[src/rtl/cpu_mem_loader_pkg.sv]
// ---------------------------------------------------------------------------
// cpu_mem_loader_pkg
// Shared constants and types for the CPU memory loader slice.
//   DEPTH  : entries per image (instruction and data)
//   WIDTH  : bits per image word
//   IDX_W  : width of the word counter that walks one image
//   state_t: loader FSM encoding
// ---------------------------------------------------------------------------
package cpu_mem_loader_pkg;

    localparam int DEPTH = 20;
    localparam int WIDTH = 16;
    localparam int IDX_W = 5;

    typedef enum logic [1:0] {
        IDLE   = 2'd0,
        LOAD_I = 2'd1,
        LOAD_D = 2'd2,
        RUN    = 2'd3
    } state_t;

endpackage

[src/rtl/cpu_mem_loader_bank.sv]
// ---------------------------------------------------------------------------
// rom_image_bank
// One register-based image (instruction or data) presented to the CPU as a
// flat set of words. A single word is written per cycle when we is high.
//   clk   : clock, rising edge
//   rst   : synchronous active-high reset, clears every entry
//   we    : write enable for this bank
//   idx   : entry to write
//   wdata : word to write
//   mem   : all DEPTH entries, registered
// ---------------------------------------------------------------------------
module rom_image_bank
    import cpu_mem_loader_pkg::*;
(
    input  logic             clk,
    input  logic             rst,
    input  logic             we,
    input  logic [IDX_W-1:0] idx,
    input  logic [WIDTH-1:0] wdata,
    output logic [WIDTH-1:0] mem [DEPTH]
);

    // Each entry compares against idx on its own, so an idx outside the
    // image can never alias onto a real entry.
    always_ff @(posedge clk) begin
        if (rst) begin
            for (int i = 0; i < DEPTH; i++) begin
                mem[i] <= '0;
            end
        end else if (we) begin
            for (int i = 0; i < DEPTH; i++) begin
                if (idx == IDX_W'(i)) begin
                    mem[i] <= wdata;
                end
            end
        end
    end

endmodule

[src/rtl/cpu_mem_loader.sv]
// ---------------------------------------------------------------------------
// cpu_mem_loader
// Streams an instruction image followed by a data image into two register
// banks, holding the CPU in reset until both images are complete.
//   clk                      : clock, rising edge
//   rst                      : synchronous active-high reset
//   start                    : request a full load (honoured in IDLE and RUN)
//   in_valid / in_data       : incoming word stream
//   in_ready                 : high while a load is in progress
//   irom_mem0..irom_mem19    : instruction image
//   drom_mem0..drom_mem19    : data image
//   cpu_rst                  : CPU reset, low only in RUN
//   done                     : both images loaded, CPU released
// ---------------------------------------------------------------------------
module cpu_mem_loader
    import cpu_mem_loader_pkg::*;
(
    input  logic             clk,
    input  logic             rst,
    input  logic             start,
    input  logic             in_valid,
    input  logic [WIDTH-1:0] in_data,
    output logic             in_ready,
    output logic [WIDTH-1:0] irom_mem0,
    output logic [WIDTH-1:0] irom_mem1,
    output logic [WIDTH-1:0] irom_mem2,
    output logic [WIDTH-1:0] irom_mem3,
    output logic [WIDTH-1:0] irom_mem4,
    output logic [WIDTH-1:0] irom_mem5,
    output logic [WIDTH-1:0] irom_mem6,
    output logic [WIDTH-1:0] irom_mem7,
    output logic [WIDTH-1:0] irom_mem8,
    output logic [WIDTH-1:0] irom_mem9,
    output logic [WIDTH-1:0] irom_mem10,
    output logic [WIDTH-1:0] irom_mem11,
    output logic [WIDTH-1:0] irom_mem12,
    output logic [WIDTH-1:0] irom_mem13,
    output logic [WIDTH-1:0] irom_mem14,
    output logic [WIDTH-1:0] irom_mem15,
    output logic [WIDTH-1:0] irom_mem16,
    output logic [WIDTH-1:0] irom_mem17,
    output logic [WIDTH-1:0] irom_mem18,
    output logic [WIDTH-1:0] irom_mem19,
    output logic [WIDTH-1:0] drom_mem0,
    output logic [WIDTH-1:0] drom_mem1,
    output logic [WIDTH-1:0] drom_mem2,
    output logic [WIDTH-1:0] drom_mem3,
    output logic [WIDTH-1:0] drom_mem4,
    output logic [WIDTH-1:0] drom_mem5,
    output logic [WIDTH-1:0] drom_mem6,
    output logic [WIDTH-1:0] drom_mem7,
    output logic [WIDTH-1:0] drom_mem8,
    output logic [WIDTH-1:0] drom_mem9,
    output logic [WIDTH-1:0] drom_mem10,
    output logic [WIDTH-1:0] drom_mem11,
    output logic [WIDTH-1:0] drom_mem12,
    output logic [WIDTH-1:0] drom_mem13,
    output logic [WIDTH-1:0] drom_mem14,
    output logic [WIDTH-1:0] drom_mem15,
    output logic [WIDTH-1:0] drom_mem16,
    output logic [WIDTH-1:0] drom_mem17,
    output logic [WIDTH-1:0] drom_mem18,
    output logic [WIDTH-1:0] drom_mem19,
    output logic             cpu_rst,
    output logic             done
);

    state_t           state;
    logic [IDX_W-1:0] idx;
    logic             xfer;
    logic             last_word;
    logic             irom_we;
    logic             drom_we;
    logic [WIDTH-1:0] irom_img [DEPTH];
    logic [WIDTH-1:0] drom_img [DEPTH];

    // Ready depends on the registered state alone, so the handshake has no
    // combinational path from in_valid back to in_ready.
    assign in_ready  = (state == LOAD_I) || (state == LOAD_D);
    assign xfer      = in_valid && in_ready;
    assign last_word = (idx == IDX_W'(DEPTH - 1));
    assign irom_we   = xfer && (state == LOAD_I);
    assign drom_we   = xfer && (state == LOAD_D);

    // Loader FSM with word counter and registered CPU-side outputs. Start is
    // only honoured from IDLE or RUN; in the load states it is ignored.
    always_ff @(posedge clk) begin
        if (rst) begin
            state   <= IDLE;
            idx     <= '0;
            cpu_rst <= 1'b1;
            done    <= 1'b0;
        end else begin
            case (state)
                IDLE: begin
                    if (start) begin
                        state <= LOAD_I;
                        idx   <= '0;
                    end
                end
                LOAD_I: begin
                    if (xfer) begin
                        if (last_word) begin
                            state <= LOAD_D;
                            idx   <= '0;
                        end else begin
                            idx <= idx + IDX_W'(1);
                        end
                    end
                end
                LOAD_D: begin
                    if (xfer) begin
                        if (last_word) begin
                            state   <= RUN;
                            idx     <= '0;
                            cpu_rst <= 1'b0;
                            done    <= 1'b1;
                        end else begin
                            idx <= idx + IDX_W'(1);
                        end
                    end
                end
                RUN: begin
                    if (start) begin
                        state   <= LOAD_I;
                        idx     <= '0;
                        cpu_rst <= 1'b1;
                        done    <= 1'b0;
                    end
                end
                default: begin
                    state   <= IDLE;
                    idx     <= '0;
                    cpu_rst <= 1'b1;
                    done    <= 1'b0;
                end
            endcase
        end
    end

    rom_image_bank u_irom (
        .clk   (clk),
        .rst   (rst),
        .we    (irom_we),
        .idx   (idx),
        .wdata (in_data),
        .mem   (irom_img)
    );

    rom_image_bank u_drom (
        .clk   (clk),
        .rst   (rst),
        .we    (drom_we),
        .idx   (idx),
        .wdata (in_data),
        .mem   (drom_img)
    );

    assign irom_mem0  = irom_img[0];
    assign irom_mem1  = irom_img[1];
    assign irom_mem2  = irom_img[2];
    assign irom_mem3  = irom_img[3];
    assign irom_mem4  = irom_img[4];
    assign irom_mem5  = irom_img[5];
    assign irom_mem6  = irom_img[6];
    assign irom_mem7  = irom_img[7];
    assign irom_mem8  = irom_img[8];
    assign irom_mem9  = irom_img[9];
    assign irom_mem10 = irom_img[10];
    assign irom_mem11 = irom_img[11];
    assign irom_mem12 = irom_img[12];
    assign irom_mem13 = irom_img[13];
    assign irom_mem14 = irom_img[14];
    assign irom_mem15 = irom_img[15];
    assign irom_mem16 = irom_img[16];
    assign irom_mem17 = irom_img[17];
    assign irom_mem18 = irom_img[18];
    assign irom_mem19 = irom_img[19];

    assign drom_mem0  = drom_img[0];
    assign drom_mem1  = drom_img[1];
    assign drom_mem2  = drom_img[2];
    assign drom_mem3  = drom_img[3];
    assign drom_mem4  = drom_img[4];
    assign drom_mem5  = drom_img[5];
    assign drom_mem6  = drom_img[6];
    assign drom_mem7  = drom_img[7];
    assign drom_mem8  = drom_img[8];
    assign drom_mem9  = drom_img[9];
    assign drom_mem10 = drom_img[10];
    assign drom_mem11 = drom_img[11];
    assign drom_mem12 = drom_img[12];
    assign drom_mem13 = drom_img[13];
    assign drom_mem14 = drom_img[14];
    assign drom_mem15 = drom_img[15];
    assign drom_mem16 = drom_img[16];
    assign drom_mem17 = drom_img[17];
    assign drom_mem18 = drom_img[18];
    assign drom_mem19 = drom_img[19];

endmodule
[config.mk]
export PLATFORM = asap7
export DESIGN_NAME = cpu_mem_loader
export DESIGN_NICKNAME = d
export VERILOG_FILES = /design/src/rtl/cpu_mem_loader_pkg.sv /design/src/rtl/cpu_mem_loader_bank.sv /design/src/rtl/cpu_mem_loader.sv
export SDC_FILE = /design/constraint.sdc
export NUM_CORES = 1
export LEC_CHECK = 0
export ABC_AREA = 1
export BUFFER_PORTS_ARGS = -buffer_cell BUFx2_ASAP7_75t_R
export CAP_MARGIN = 0
export CORE_MARGIN = 1.2
export CORE_UTILIZATION = 57
export CORNER = WC
export DETAILED_ROUTE_END_ITERATION = 16
export PLACE_DENSITY = 0.93
export SLEW_MARGIN = 15
export SYNTH_ARGS = -nofsm -noshare
export SYNTH_HDL_FRONTEND = slang
export SYNTH_SLANG_ARGS = --single-unit
[constraint.sdc]
# times in ps, capacitances in fF
create_clock -name clk -period 520 [get_ports clk]
set_input_delay 104 -clock clk [delete_from_list [all_inputs] [get_ports clk]]
set_output_delay 104 -clock clk [all_outputs]
set_load 2 [all_outputs]
# Word-level counts from Yosys, hierarchy flattened
# Index checks and enable logic that the tools add are counted.
dict set report classes {
  n_addsub 1
  eq_ne 29
  muxes 18
  reduce_logical 52
}
# op count
set op_table {}
lappend op_table {{2-bit AND reduction} 41}
lappend op_table {{5-bit by 4-bit == test with 1-bit output, second input constant} 8}
lappend op_table {{5-bit by 3-bit == test with 1-bit output, second input constant} 4}
lappend op_table {{5-bit == test, second input constant} 4}
lappend op_table {{5-bit 2-to-1 mux} 3}
lappend op_table {{5-bit by 2-bit == test with 1-bit output, second input constant} 2}
lappend op_table {{2-bit 2-to-1 mux} 5}
lappend op_table {{2-bit inequality test, second input constant} 5}
lappend op_table {{5-bit one-hot mux with 2 select lines} 1}
lappend op_table {{1-bit 2-to-1 mux} 6}
lappend op_table {{2-bit one-hot mux with 3 select lines} 1}
lappend op_table {{5-bit by 1-bit adder with 5-bit output, second input constant} 1}
lappend op_table {{5-bit by 1-bit == test with 1-bit output, second input constant} 1}
lappend op_table {{5-bit zero test} 1}
lappend op_table {{5-bit AND reduction} 1}
lappend op_table {{2-bit == test, second input constant} 2}
lappend op_table {{2-bit by 1-bit inequality test with 1-bit output, second input constant} 2}
lappend op_table {{1-bit one-hot mux with 2 select lines} 2}
lappend op_table {{4-bit AND reduction} 1}
lappend op_table {{2-bit OR reduction} 2}
lappend op_table {{1-bit logical AND} 3}
lappend op_table {{2-bit by 1-bit == test with 1-bit output, second input constant} 1}
lappend op_table {{2-bit zero test} 1}
lappend op_table {{2-bit nonzero test} 1}
lappend op_table {{1-bit logical OR} 1}
dict set report word_totals {
  register_bits 649
  out_inout_bits 643
}

# Depth between registers and ports, before layout
# Gate-level depths: netlist of run 1.
dict set report depth {
  depth_word 5
  depth_mapped 10
  ltp_nobuf 7
}

# Cells and area by module
# Synthesis of run 1 repeated with hierarchy kept, for this count alone.
dict set report hier_totals {
  hier_cells 3752
  hier_area_um2 510.781
}
# mod instances cells_per_inst area_per_inst_um2 seq_area_each_um2
set by_module_without_submodules {}
lappend by_module_without_submodules {rom_image_bank 2 1831 250.237 93.312}
lappend by_module_without_submodules {cpu_mem_loader 1 90 10.308 2.624}

# Least setup slack after synthesis of run 1
# Ideal clock, no wire load.
dict set report synth_path {
  kind {reg2reg}
  startpoint {register state[0]}
  endpoint {register u_irom.mem[39] (netlist bit)}
  arrival_ps 403.4
  path_slack_ps 86.7
  path_stages_with_launch 10
  path_buffers 3
  cell_sequence {DFFHQNx1 INVx3 NAND2x2 NOR2x2 INVx2 BUFx6f BUFx12f BUFx2 OR3x1 AOI21x1}
}
dict set report synth_between {
  elab_chain_len 5
  elab_cells_between_ends 6
}
# item line_no
set synth_lines {}
lappend synth_lines {{start: declaration} cpu_mem_loader.sv:68} ;# state_t state;
lappend synth_lines {{start signal: assignment} cpu_mem_loader.sv:89} ;# state <= IDLE;
lappend synth_lines {{start signal: assignment} cpu_mem_loader.sv:97} ;# state <= LOAD_I;
lappend synth_lines {{start signal: assignment} cpu_mem_loader.sv:104} ;# state <= LOAD_D;
lappend synth_lines {{2-bit by 1-bit == test with 1-bit output or 2-bit == test (tied branches)} {cpu_mem_loader.sv:79, cpu_mem_loader.sv:82}}
lappend synth_lines {{1-bit logical OR} cpu_mem_loader.sv:79} ;# assign in_ready = (state == LOAD_I) || (state == LOAD_D);
lappend synth_lines {{1-bit logical AND} cpu_mem_loader.sv:80} ;# assign xfer = in_valid && in_ready;
lappend synth_lines {{1-bit logical AND (*)} cpu_mem_loader.sv:82} ;# assign irom_we = xfer && (state == LOAD_I);
lappend synth_lines {{2-bit AND reduction (no line) (*)} n/a}
lappend synth_lines {{end signal: indexed assignment} cpu_mem_loader_bank.sv:33} ;# mem[i] <= wdata;
lappend synth_lines {{end: declaration} cpu_mem_loader_bank.sv:20} ;# output logic [WIDTH-1:0] mem [DEPTH]
# Mark *: on every way between the ends. The rest lies on a longest branch, timed or not.
# A chain may end at the register's enable or synchronous reset.

# Worst setup path in the final report of run 1
dict set report layout_path {
  startpoint {register state[0]}
  endpoint {register state[1]}
}
dict set report layout_between {
  elab_chain_len 5
  elab_cells_between_ends 14
}
# item line_no
set layout_lines {}
lappend layout_lines {{2-bit by 1-bit == test with 1-bit output or 2-bit == test (tied branches)} {cpu_mem_loader.sv:79, cpu_mem_loader.sv:94}}
lappend layout_lines {{1-bit logical OR} cpu_mem_loader.sv:79}
lappend layout_lines {{1-bit logical AND} cpu_mem_loader.sv:80}
lappend layout_lines {{2-bit inequality test (no line)} n/a}
lappend layout_lines {{5-bit AND reduction (no line)} n/a}
# Several ways; a longest one is shown, not always the timed one.

==> results.sh, run 1 <==
export IMPL_crit_type="flop to flop"
export IMPL_combPwrFrac_pct=11.6
export IMPL_peakVddDrop_mv=2.88
export IMPL_pwr_share_clk_pct=37.8
export IMPL_initial_core_util_pct=57.9
export IMPL_yosysSeqAreaShare_pct=42.6
export IMPL_swShare_pct=26.2
export IMPL_seqPwrFrac_pct=50.6
export IMPL_grt_max_degree=71
export IMPL_rsz0062_at_grt="true"
export IMPL_dr_pass1_iters=6
export IMPL_core_um2=767
export IMPL_cp_arrival_ps=620
export IMPL_syn_avg_cell_area_um2=0.124
export IMPL_syn_inst=3591
export IMPL_power_internal_mw=1.71
export IMPL_critPathMaxFanout=66
export IMPL_cts_root_buffer="BUFx8"
export IMPL_wl_per_cell_um=2.98
export IMPL_drive_gt1_share_pct=42.9
export IMPL_crit_family="buffers and inverters"
export IMPL_synth_comb_area_leader="compound AO/OA/AOI/OAI gates"
export IMPL_avgViaCountPerCell=8.35
export IMPL_drt_first_iter_violations=879
export IMPL_syn_cell_area_um2=445
export IMPL_rrSetupSlack_ps=11
export IMPL_start_kind="flop"
export IMPL_yosys_top_cells_area="DFFHQNx1 (43%), OA21x2 (19%), AND4x1 (8.8%), INVx1 (6.6%), BUFx2 (5.9%)"
export IMPL_grt_pass1_vias=30800
export IMPL_worstPathRequired_ps=631
export IMPL_placedCellCount=4278
export IMPL_crit_path_max_incr_delay_ps=127
export IMPL_gr_usage_all_layers_pct=16.1
export IMPL_die_y_um=30.3
export IMPL_worst_slew_pin_slew_ps=285
export IMPL_hold_viol=0
export IMPL_num_rows=102
export IMPL_n_fill_cell=3267
export IMPL_hold_path_class="primary input to flop"
export IMPL_synth_nets=3611
export IMPL_crit_cells=7
export IMPL_switchingPower_mw=0.611
export IMPL_wl_m3_mm=5.91
export IMPL_synth_xor_area_share_pct=0
export IMPL_nets=4083
export IMPL_dieArea_um2=920
export IMPL_synth_commonest_cells="OA21x2 (819), INVx1 (670), DFFHQNx1 (649), AND4x1 (384), BUFx2 (360)"
export IMPL_rr_endpoint="state[1]$_SDFFE_PP0P_"
export IMPL_drtAntennaViolNets=0
export IMPL_path_buf_inv=2
export IMPL_m2_length_mm=3.94
export IMPL_synthAdderAreaFrac_pct=0.0295
export IMPL_ys_ff_latch=649
export IMPL_hold_slack_ps=27.7
export IMPL_insertion_delay_ps=137
export IMPL_syn_to_final_growth_pct=13.2
export IMPL_yosys_area_top_type="DFFHQNx1"
export IMPL_regArea_um2=189
export IMPL_period_share_pct=97.8
export IMPL_num_antenna_cells=0
export IMPL_worstPathCellList="BUFx2 > NAND3x1 > BUFx5 > OAI21x1 > NAND2x1 > NAND2x1 > AOI21x1"
export IMPL_ys_warn_count=1
export IMPL_grt_pass1_wl_mm=18.8
export IMPL_end_kind="flop"
export IMPL_synthDistinctLibCells=26
export IMPL_clock_skew_ps=15.4
export IMPL_htree_levels=2
export IMPL_clock_sinks=649
export IMPL_cts_tree="done"
export IMPL_synth_compound_area_share_pct=29.9
export IMPL_startpoint="state[0]$_SDFFE_PP0P_"
export IMPL_clk_pin_slew_ps=24
export IMPL_synth_top_flop_cell="DFFHQNx1"
export IMPL_hpwlAfterDp_mm=8.99
export IMPL_wl_m4_mm=2.64
export IMPL_min_period_ps=509
export IMPL_ys_async_sr_fraction_pct=0
export IMPL_synth_most_common_cell="OA21x2"
export IMPL_num_vias=36300
export IMPL_r2r_start="state[0]$_SDFFE_PP0P_"
export IMPL_cts_max_path_buffers=3
export IMPL_io_pins=663
export IMPL_die_x_um=30.3
export IMPL_maxCapViolCount=0
export IMPL_synth_top_cell_area_share_pct=42.6
export IMPL_timing_critical_path_mode_cell="NAND2x1"
export IMPL_highest_layer="M7"
export IMPL_pwr_density_cell_nw_per_um2=4630
export IMPL_cp_slowest_cell="BUFx5"
export IMPL_finalCoreUtilization_pct=65.6
export IMPL_leakage_nw=7900
export IMPL_status="completed"
export IMPL_gp_congestion=0.580
export IMPL_fin_setup_tns_ps=0
export IMPL_routed_wl_mm=12.9
export IMPL_drc=0
export IMPL_io_buffer_count=662
export IMPL_multi_input_area_um2=193
export IMPL_finalMaxSlewViolations=0
export IMPL_endpoint="state[1]$_SDFFE_PP0P_"
export IMPL_gr_total_overflow=0
export IMPL_yosys_area_share_simple_pct=13.5
export IMPL_worstRegToRegCells=7
export IMPL_numCtsBuffers=36
export IMPL_slew_headroom_pct=10.9
export IMPL_fmaxAchievable_ghz=1.97
export IMPL_setup_violations_final=0
export IMPL_fin_cells=4342
## worst reg2reg max path: cells and delay by family, from the launching register on
| kind | cells | stage delay, ps |
|---|---|---|
| AO/OA/AOI/OAI | 2 | 85 |
| buffers and inverters | 2 | 178 |
| flip-flops | 1 | 93 |
| AND/OR/NAND/NOR | 3 | 130 |
## per-layer routing
| layer | GRT usage (%) | up-vias |
|---|---|---|
| M7 | 0 | - |
| M6 | 0 | 4 |
| M5 | 3.12 | 14 |
| M4 | 7.18 | 498 |
| M3 | 31.0 | 3987 |
| M2 | 37.8 | 18900 |
| M1 | - | 12800 |
## power by group through the flow
stage	sequential (mW)	combinational (mW)	clock (mW)
after detailed placement	1.22	0.262	0
after CTS	1.18	0.264	0.875
final	1.18	0.270	0.882
after floorplan	1.22	0.219	0
after global placement	1.22	0.261	0
after global routing	1.18	0.277	0.909
## kinds of logic after synthesis
logic type	count (synthesis)
flops	649
simple gates	612
fa+ha+maj	1
compound gates	1239
buf+inv	1090
## state kept, by name (all words and copies together) (netlist names)
register / cells
done: 1
idx: 5
state: 2
cpu_rst: 1
u_irom.mem: 320
u_drom.mem: 320
## worst min path at each step
stage | slack, ps | from | to | cells past startpoint
floorplan | 76 | u_drom.mem[15]$_SDFFE_PP0P_ | u_drom.mem[15]$_SDFFE_PP0P_ | 1
global placement | 77 | u_irom.mem[141]$_SDFFE_PP0P_ | u_irom.mem[141]$_SDFFE_PP0P_ | 1
detailed placement | 78 | u_drom.mem[192]$_SDFFE_PP0P_ | u_drom.mem[192]$_SDFFE_PP0P_ | 1
CTS | 21 | rst | u_irom.mem[31]$_SDFFE_PP0P_ | 3
global route | 20 | rst | u_irom.mem[47]$_SDFFE_PP0P_ | 3
finish | 28 | in_valid | state[0]$_SDFFE_PP0P_ | 4
## final cells by class
| type | count | share of cell area, % |
|---|---|---|
| Multi-Input combinational cell | 1852 | 38.4 |
| Clock buffer | 53 | 2.89 |
| Clock inverter | 8 | 0.214 |
| Tap cell | 256 | 1.48 |
| Inverter | 675 | 5.92 |
| Timing Repair Buffer | 849 | 13.5 |
| Sequential cell | 649 | 37.6 |
## cell usage in the layout (no fill, tap or decap), types with 5 or more instances in the layout
cell type,instances
OA21x2,819
BUFx2,735
INVx1,668
DFFHQNx1,649
AND4x1,384
AOI21x1,203
OAI21x1,136
OR3x1,98
BUFx6f,58
AO21x1,51
NOR2x1,41
AND3x1,39
BUFx3,38
BUFx16f,34
NAND2x1,30
AOI211x1,30
BUFx5,18
BUFx10,8
NAND2x2,6
BUFx8,6
NAND3x1,5
AND2x2,5
## through the flow
| step | area (µm²) | setup slack, ps | total power [mW] |
|---|---|---|---|
| finish | 503 | 11.2 | 2.33 |
| global route | 503 | -1.12 | 2.37 |
| CTS | 503 | 14.6 | 2.32 |
| detailed placement | 487 | 25.0 | 1.48 |
| global placement | 487 | 28.5 | 1.48 |
| floorplan | 445 | 86.7 | 1.44 |
## timing repair
item | 4_1_cts | 5_1_grt
setup endpoints to repair | 1 | 2
hold endpoints to repair | 11 | 0
hold buffers | 1 | 0
cloned | 0 | 0
setup buffers | 1 | 0
gates resized for setup | 1 | 0
No activity file was read; power rests on OpenSTA's default activity.
==> inputs of run 2 (changes only) <==
Settings changed: CORE_MARGIN 1.2 to default.
==> results.sh, run 2 (same netlist as run 1, synthesis figures left out) <==
export IMPL_grt_pass1_vias=31100
export IMPL_worst_hold_path_num_cells=2
export IMPL_final_cell_mix="OA21x2 (819), BUFx2 (733), INVx1 (668)"
export IMPL_nets=4062
export IMPL_num_antenna_cells=0
export IMPL_drtAntennaViolNets=0
export IMPL_gr_usage_all_layers_pct=16.3
export IMPL_power_internal_mw=1.68
export IMPL_pwr_share_clk_pct=37.2
export IMPL_finalMaxSlewViolations=0
export IMPL_cp_slowest_cell="DFFHQNx1"
export IMPL_cts_max_path_buffers=3
export IMPL_num_rows=103
export IMPL_wl_per_cell_um=2.95
export IMPL_worstPathCellList="INVx2 > NAND3x1 > BUFx6f > BUFx6f > BUFx5 > OR3x1 > AOI21x1"
export IMPL_placed_area_um2=485
export IMPL_period_share_pct=96.1
export IMPL_io_buffer_count=662
export IMPL_critPathMaxFanout=51
export IMPL_r2r_start="state[1]$_SDFFE_PP0P_"
export IMPL_pwr_density_cell_nw_per_um2=4600
export IMPL_rrSetupSlack_ps=20
export IMPL_post_place_ws_ps=23.0
export IMPL_clock_skew_ps=14.4
export IMPL_insertion_delay_ps=137
export IMPL_hold_start="rst"
export IMPL_seqPwrFrac_pct=51.4
export IMPL_hold_viol=0
export IMPL_cts_tree="done"
export IMPL_gp_congestion=0.591
export IMPL_rsz0062_at_grt="false"
export IMPL_gr_total_overflow=0
export IMPL_final_common_cell="OA21x2"
export IMPL_setup_violations_final=0
export IMPL_n_fill_cell=3372
export IMPL_drt_first_iter_violations=1139
export IMPL_peakVddDrop_mv=3.38
export IMPL_syn_to_final_growth_pct=12.5
export IMPL_stdcell_area_um2=500
export IMPL_min_to="u_irom.mem[17]$_SDFFE_PP0P_"
export IMPL_cts_root_buffer="BUFx8"
export IMPL_initial_core_util_pct=57.4
export IMPL_drive_gt1_share_pct=42.6
export IMPL_worstRegToRegCells=7
export IMPL_status="completed"
export IMPL_layout_setup_ws_ps=20.4
export IMPL_start_kind="flop"
export IMPL_drc=0
export IMPL_crit_path_max_incr_delay_ps=102
export IMPL_numCtsBuffers=36
export IMPL_dr_pass1_iters=4
export IMPL_grt_pass1_wl_mm=18.5
export IMPL_maxCapViolCount=0
export IMPL_routed_wl_mm=12.8
export IMPL_die_x_um=29.9
export IMPL_end_kind="flop"
export IMPL_hpwlAfterDp_mm=8.73
export IMPL_core_um2=775
export IMPL_timing_critical_path_mode_cell="BUFx6f"
export IMPL_grt_max_degree=74
export IMPL_rr_endpoint="u_drom.mem[41]$_SDFFE_PP0P_"
export IMPL_hold_slack_ps=19.1
export IMPL_hold_buffers=0
export IMPL_io_pins=663
export IMPL_startpoint="state[1]$_SDFFE_PP0P_"
export IMPL_slew_headroom_pct=21.7
export IMPL_swShare_pct=26.4
export IMPL_worst_slew_pin_slew_ps=251
export IMPL_avgViaCountPerCell=8.34
export IMPL_worstPathRequired_ps=626
export IMPL_cp_arrival_ps=606
export IMPL_largestRegisters="u_drom.mem (320), u_irom.mem (320), idx (5)"
export IMPL_clk_pin_slew_ps=24
export IMPL_fin_setup_tns_ps=0
export IMPL_dieArea_um2=896
export IMPL_combPwrFrac_pct=11.4
export IMPL_die_y_um=29.9
export IMPL_leakage_nw=7830
export IMPL_switchingPower_mw=0.606
export IMPL_num_vias=36100
export IMPL_htree_levels=2
export IMPL_min_period_ps=500
export IMPL_hold_path_class="primary input to flop"
export IMPL_crit_type="flop to flop"
export IMPL_fmaxAchievable_ghz=2.00
export IMPL_clock_sinks=649
## run 2: cell types whose count changed in the layout (fill, tap and decap cells not counted), moves of 2 or more
cell	previous run	this run
BUFx16f	34	32
BUFx3	38	33
BUFx2	735	733
BUFx6f	58	47
INVx5	2	0
BUFx5	18	23
BUFx4f	2	4
BUFx10	8	5
## run 2: area by class of cell
class	instances	area, µm²	share of cell area, %
tap	258	7.52	1.50
sequential	649	189	37.9
multi-input combinational	1852	193	38.6
clock inverter	5	0.598	0.120
inverter	675	29.8	5.96
timing repair buffer	828	65.4	13.1
clock buffer	57	14.2	2.83
## run 2: worst max-delay path by stage
stage,to,cells past startpoint
6_report,u_drom.mem[41]$_SDFFE_PP0P_,7
2_1_floorplan,u_irom.mem[39]$_SDFFE_PP0P_,9
3_5_place_dp,u_drom.mem[41]$_SDFFE_PP0P_,7
3_3_place_gp,u_drom.mem[41]$_SDFFE_PP0P_,7
4_1_cts,in_ready,4
5_1_grt,in_ready,4
## run 2: power by group through the flow
stage	clock network, mW	registers, mW	logic [mW]
floorplan	0	1.22	0.219
global placement	0	1.22	0.255
detailed placement	0	1.22	0.256
CTS	0.846	1.18	0.257
global route	0.878	1.18	0.270
finish	0.854	1.18	0.263
## run 2: what timing repair did
action                     4_1_cts  5_1_grt
setup buffers                    1        0
setup endpoints to repair        1        1
gates resized for setup          0        1
pin swaps                        0        0
cloned                           0        0
## run 2: critical path: cells and delay by family, from the launching register on
kind | cells | cell delay (ps)
AND/OR/NAND/NOR | 2 | 94
AO/OA/AOI/OAI | 1 | 21
buffers and inverters | 4 | 234
flip-flops | 1 | 102
## run 2: per-stage QoR
stage	total power, mW	instances	utilization (%)
floorplan	1.44	3591	-
global placement	1.48	4261	62.6
detailed placement	1.48	4261	62.6
CTS	2.28	4324	64.5
global route	2.33	4324	64.5
finish	2.30	4324	64.5
## run 2: per-layer routing
layer | global-route usage [%] | vias up | part of all wire [%] | wire, µm
M1 | - | 12800 | - | -
M2 | 37.9 | 18800 | 30 | 3800
M3 | 32.1 | 3966 | 46 | 5920
M4 | 6.95 | 518 | 20 | 2600
M5 | 3.13 | 12 | 3.4 | 429
M6 | 0 | 2 | 0.031 | 4
M7 | 0 | - | 0 | 0
==> inputs of run 3 (changes only) <==
Settings changed: ABC_AREA 1 to default, CORE_UTILIZATION 57 to 56, PLACE_DENSITY 0.93 to 0.92, RECOVER_POWER from default to 100.
==> results.sh, run 3 <==
export IMPL_crit_type="flop to flop"
export IMPL_peakVddDrop_mv=2.88
export IMPL_finalMaxSlewViolations=0
export IMPL_drt_first_iter_violations=1200
export IMPL_nets=3527
export IMPL_hpwlAfterDp_mm=7.45
export IMPL_dr_pass1_iters=4
export IMPL_end_kind="flop"
export IMPL_grt_pass1_wl_mm=15.9
export IMPL_insertion_delay_ps=135
export IMPL_core_um2=764
export IMPL_gr_usage_all_layers_pct=14.2
export IMPL_post_place_ws_ps=1.28
export IMPL_clock_sinks=649
export IMPL_synthAdderAreaFrac_pct=0
export IMPL_start_kind="flop"
export IMPL_hold_viol=0
export IMPL_hold_slack_ps=25.3
export IMPL_routed_wl_mm=11.1
export IMPL_synth_top_flop_cell="DFFHQNx1"
export IMPL_largestRegisters="u_drom.mem (320), u_irom.mem (320), idx (5)"
export IMPL_final_cell_mix="BUFx2 (730), INVx1 (649), DFFHQNx1 (647)"
export IMPL_combPwrFrac_pct=4.1
export IMPL_crit_cells=6
export IMPL_worstPathRequired_ps=626
export IMPL_seqPwrFrac_pct=56.1
export IMPL_die_y_um=29.8
export IMPL_path_buf_inv=2
export IMPL_htree_levels=2
export IMPL_clock_skew_ps=12.8
export IMPL_leakage_nw=6790
export IMPL_ys_ff_latch=649
export IMPL_synth_most_common_cell="BUFx2"
export IMPL_synth_top_cell_area_share_pct=43.7
export IMPL_drc=0
export IMPL_ys_async_sr_fraction_pct=0
export IMPL_num_antenna_cells=0
export IMPL_grt_max_degree=98
export IMPL_layout_setup_ws_ps=17.1
export IMPL_drive_gt1_share_pct=42.9
export IMPL_avgViaCountPerCell=8.11
export IMPL_synth_compound_area_share_pct=22.1
export IMPL_cp_slowest_cell="BUFx2"
export IMPL_pwr_share_clk_pct=39.8
export IMPL_yosys_top_cells_area="DFFHQNx1 (44%), OA211x2 (17%), BUFx2 (14%), INVx1 (6.6%), NAND2x1 (5.0%)"
export IMPL_num_rows=102
export IMPL_yosys_area_share_simple_pct=10.7
export IMPL_io_pins=663
export IMPL_final_common_cell="BUFx2"
export IMPL_synth_xor_area_share_pct=0.0741
export IMPL_syn_to_final_growth_pct=2.13
export IMPL_synth_nets=3655
export IMPL_crit_family="simple AND/OR/NAND/NOR gates"
export IMPL_swShare_pct=22.4
export IMPL_worst_slew_pin_slew_ps=239
export IMPL_cts_max_path_buffers=3
export IMPL_wl_per_cell_um=2.94
export IMPL_fin_setup_tns_ps=0
export IMPL_synth_comb_area_leader="buffers and inverters"
export IMPL_power_internal_mw=1.62
export IMPL_io_buffer_count=662
export IMPL_initial_core_util_pct=56.7
export IMPL_worstPathCellList="BUFx2 > OR2x2 > OR5x1 > BUFx2 > NAND2x1 > OA211x2"
export IMPL_dieArea_um2=889
export IMPL_cts_root_buffer="BUFx8"
export IMPL_syn_cell_area_um2=433
export IMPL_yosysSeqAreaShare_pct=43.7
export IMPL_die_x_um=29.8
export IMPL_period_share_pct=96.7
export IMPL_maxCapViolCount=0
export IMPL_crit_path_max_incr_delay_ps=95
export IMPL_min_period_ps=503
export IMPL_num_vias=30700
export IMPL_timing_critical_path_mode_cell="BUFx2"
export IMPL_pwr_density_cell_nw_per_um2=4730
export IMPL_syn_inst=3635
export IMPL_critPathMaxFanout=32
export IMPL_worst_hold_path_num_cells=3
export IMPL_worstRegToRegCells=6
export IMPL_synth_commonest_cells="BUFx2 (836), INVx1 (650), DFFHQNx1 (649), OA211x2 (641), NAND2x1 (248)"
export IMPL_gr_total_overflow=0
export IMPL_syn_avg_cell_area_um2=0.119
export IMPL_ys_warn_count=1
export IMPL_switchingPower_mw=0.467
export IMPL_grt_pass1_vias=26600
export IMPL_rsz0062_at_grt="false"
export IMPL_slew_headroom_pct=25.2
export IMPL_drtAntennaViolNets=0
export IMPL_cp_arrival_ps=609
export IMPL_synthDistinctLibCells=31
export IMPL_hold_path_class="primary input to flop"
export IMPL_gp_congestion=0.580
export IMPL_status="completed"
export IMPL_setup_violations_final=0
export IMPL_yosys_area_top_type="DFFHQNx1"
export IMPL_fmaxAchievable_ghz=1.99
export IMPL_clk_pin_slew_ps=24
export IMPL_numCtsBuffers=36
export IMPL_cts_tree="done"
-- run 3: cell type report --
cell class,count,area (µm²)
Sequential cell,649,189
Clock inverter,7,1.40
Multi-Input combinational cell,1383,142
Clock buffer,51,13.3
Fill cell,3315,322
Timing Repair Buffer,784,59.8
Tap cell,256,7.46
Inverter,653,28.7
-- run 3: timing repair --
item / in CTS / in global routing
hold buffers: 0 / 0
setup buffers: 2 / 0
endpoints found under the setup margin: 17 / 13
hold endpoints to repair: 0 / 0
gates resized for setup: 2 / 1
-- run 3: kinds of logic after synthesis --
family,after synthesis
AO/OA/AOI/OAI,877
XOR/XNOR,2
buffers and inverters,1603
flip-flops,649
AND/OR/NAND/NOR,504
-- run 3: final timing paths --
path,from,to,slack (ps)
worst max-delay path,idx[0]$_SDFFE_PP0P_,u_drom.mem[78]$_SDFFE_PP0P_,17
worst min-delay path,start,state[1]$_SDFFE_PP0P_,25
worst max register to register,idx[0]$_SDFFE_PP0P_,u_drom.mem[78]$_SDFFE_PP0P_,17
worst min register to register,done$_SDFFE_PP0P_,done$_SDFFE_PP0P_,104
-- run 3: power groups by stage --
stage,Clock (mW),Combinational [mW],Sequential [mW]
3_5_place_dp,0,0.0848,1.21
6_report,0.832,0.0862,1.17
2_1_floorplan,0,0.0655,1.21
3_3_place_gp,0,0.0842,1.21
4_1_cts,0.825,0.0855,1.17
5_1_grt,0.859,0.0892,1.17
-- run 3: tightest hold or removal path, stage by stage --
cell	delay [ps]
BUFx2	29
AO21x1	33
AOI21x1	14
-- run 3: per-stage QoR --
| stage | cells | total power [mW] | util [%] | instance area [µm²] |
|---|---|---|---|---|
| floorplan | 3635 | 1.28 | - | 433 |
| global placement | 3723 | 1.30 | 56.0 | 428 |
| detailed placement | 3723 | 1.30 | 56.0 | 428 |
| CTS | 3783 | 2.08 | 58.0 | 443 |
| global route | 3783 | 2.12 | 57.9 | 442 |
| finish | 3783 | 2.09 | 57.9 | 442 |
-- run 3: layer usage --
layer  routed length (µm)  share of wire, %  global-route usage (%)
M2                   3530                32                    32.5
M3                   5180                47                    28.2
M4                   1930                17                    5.21
M5                    491               4.4                    3.77
M6                      7             0.063                  0.0277
M7                      2             0.018                  0.0124
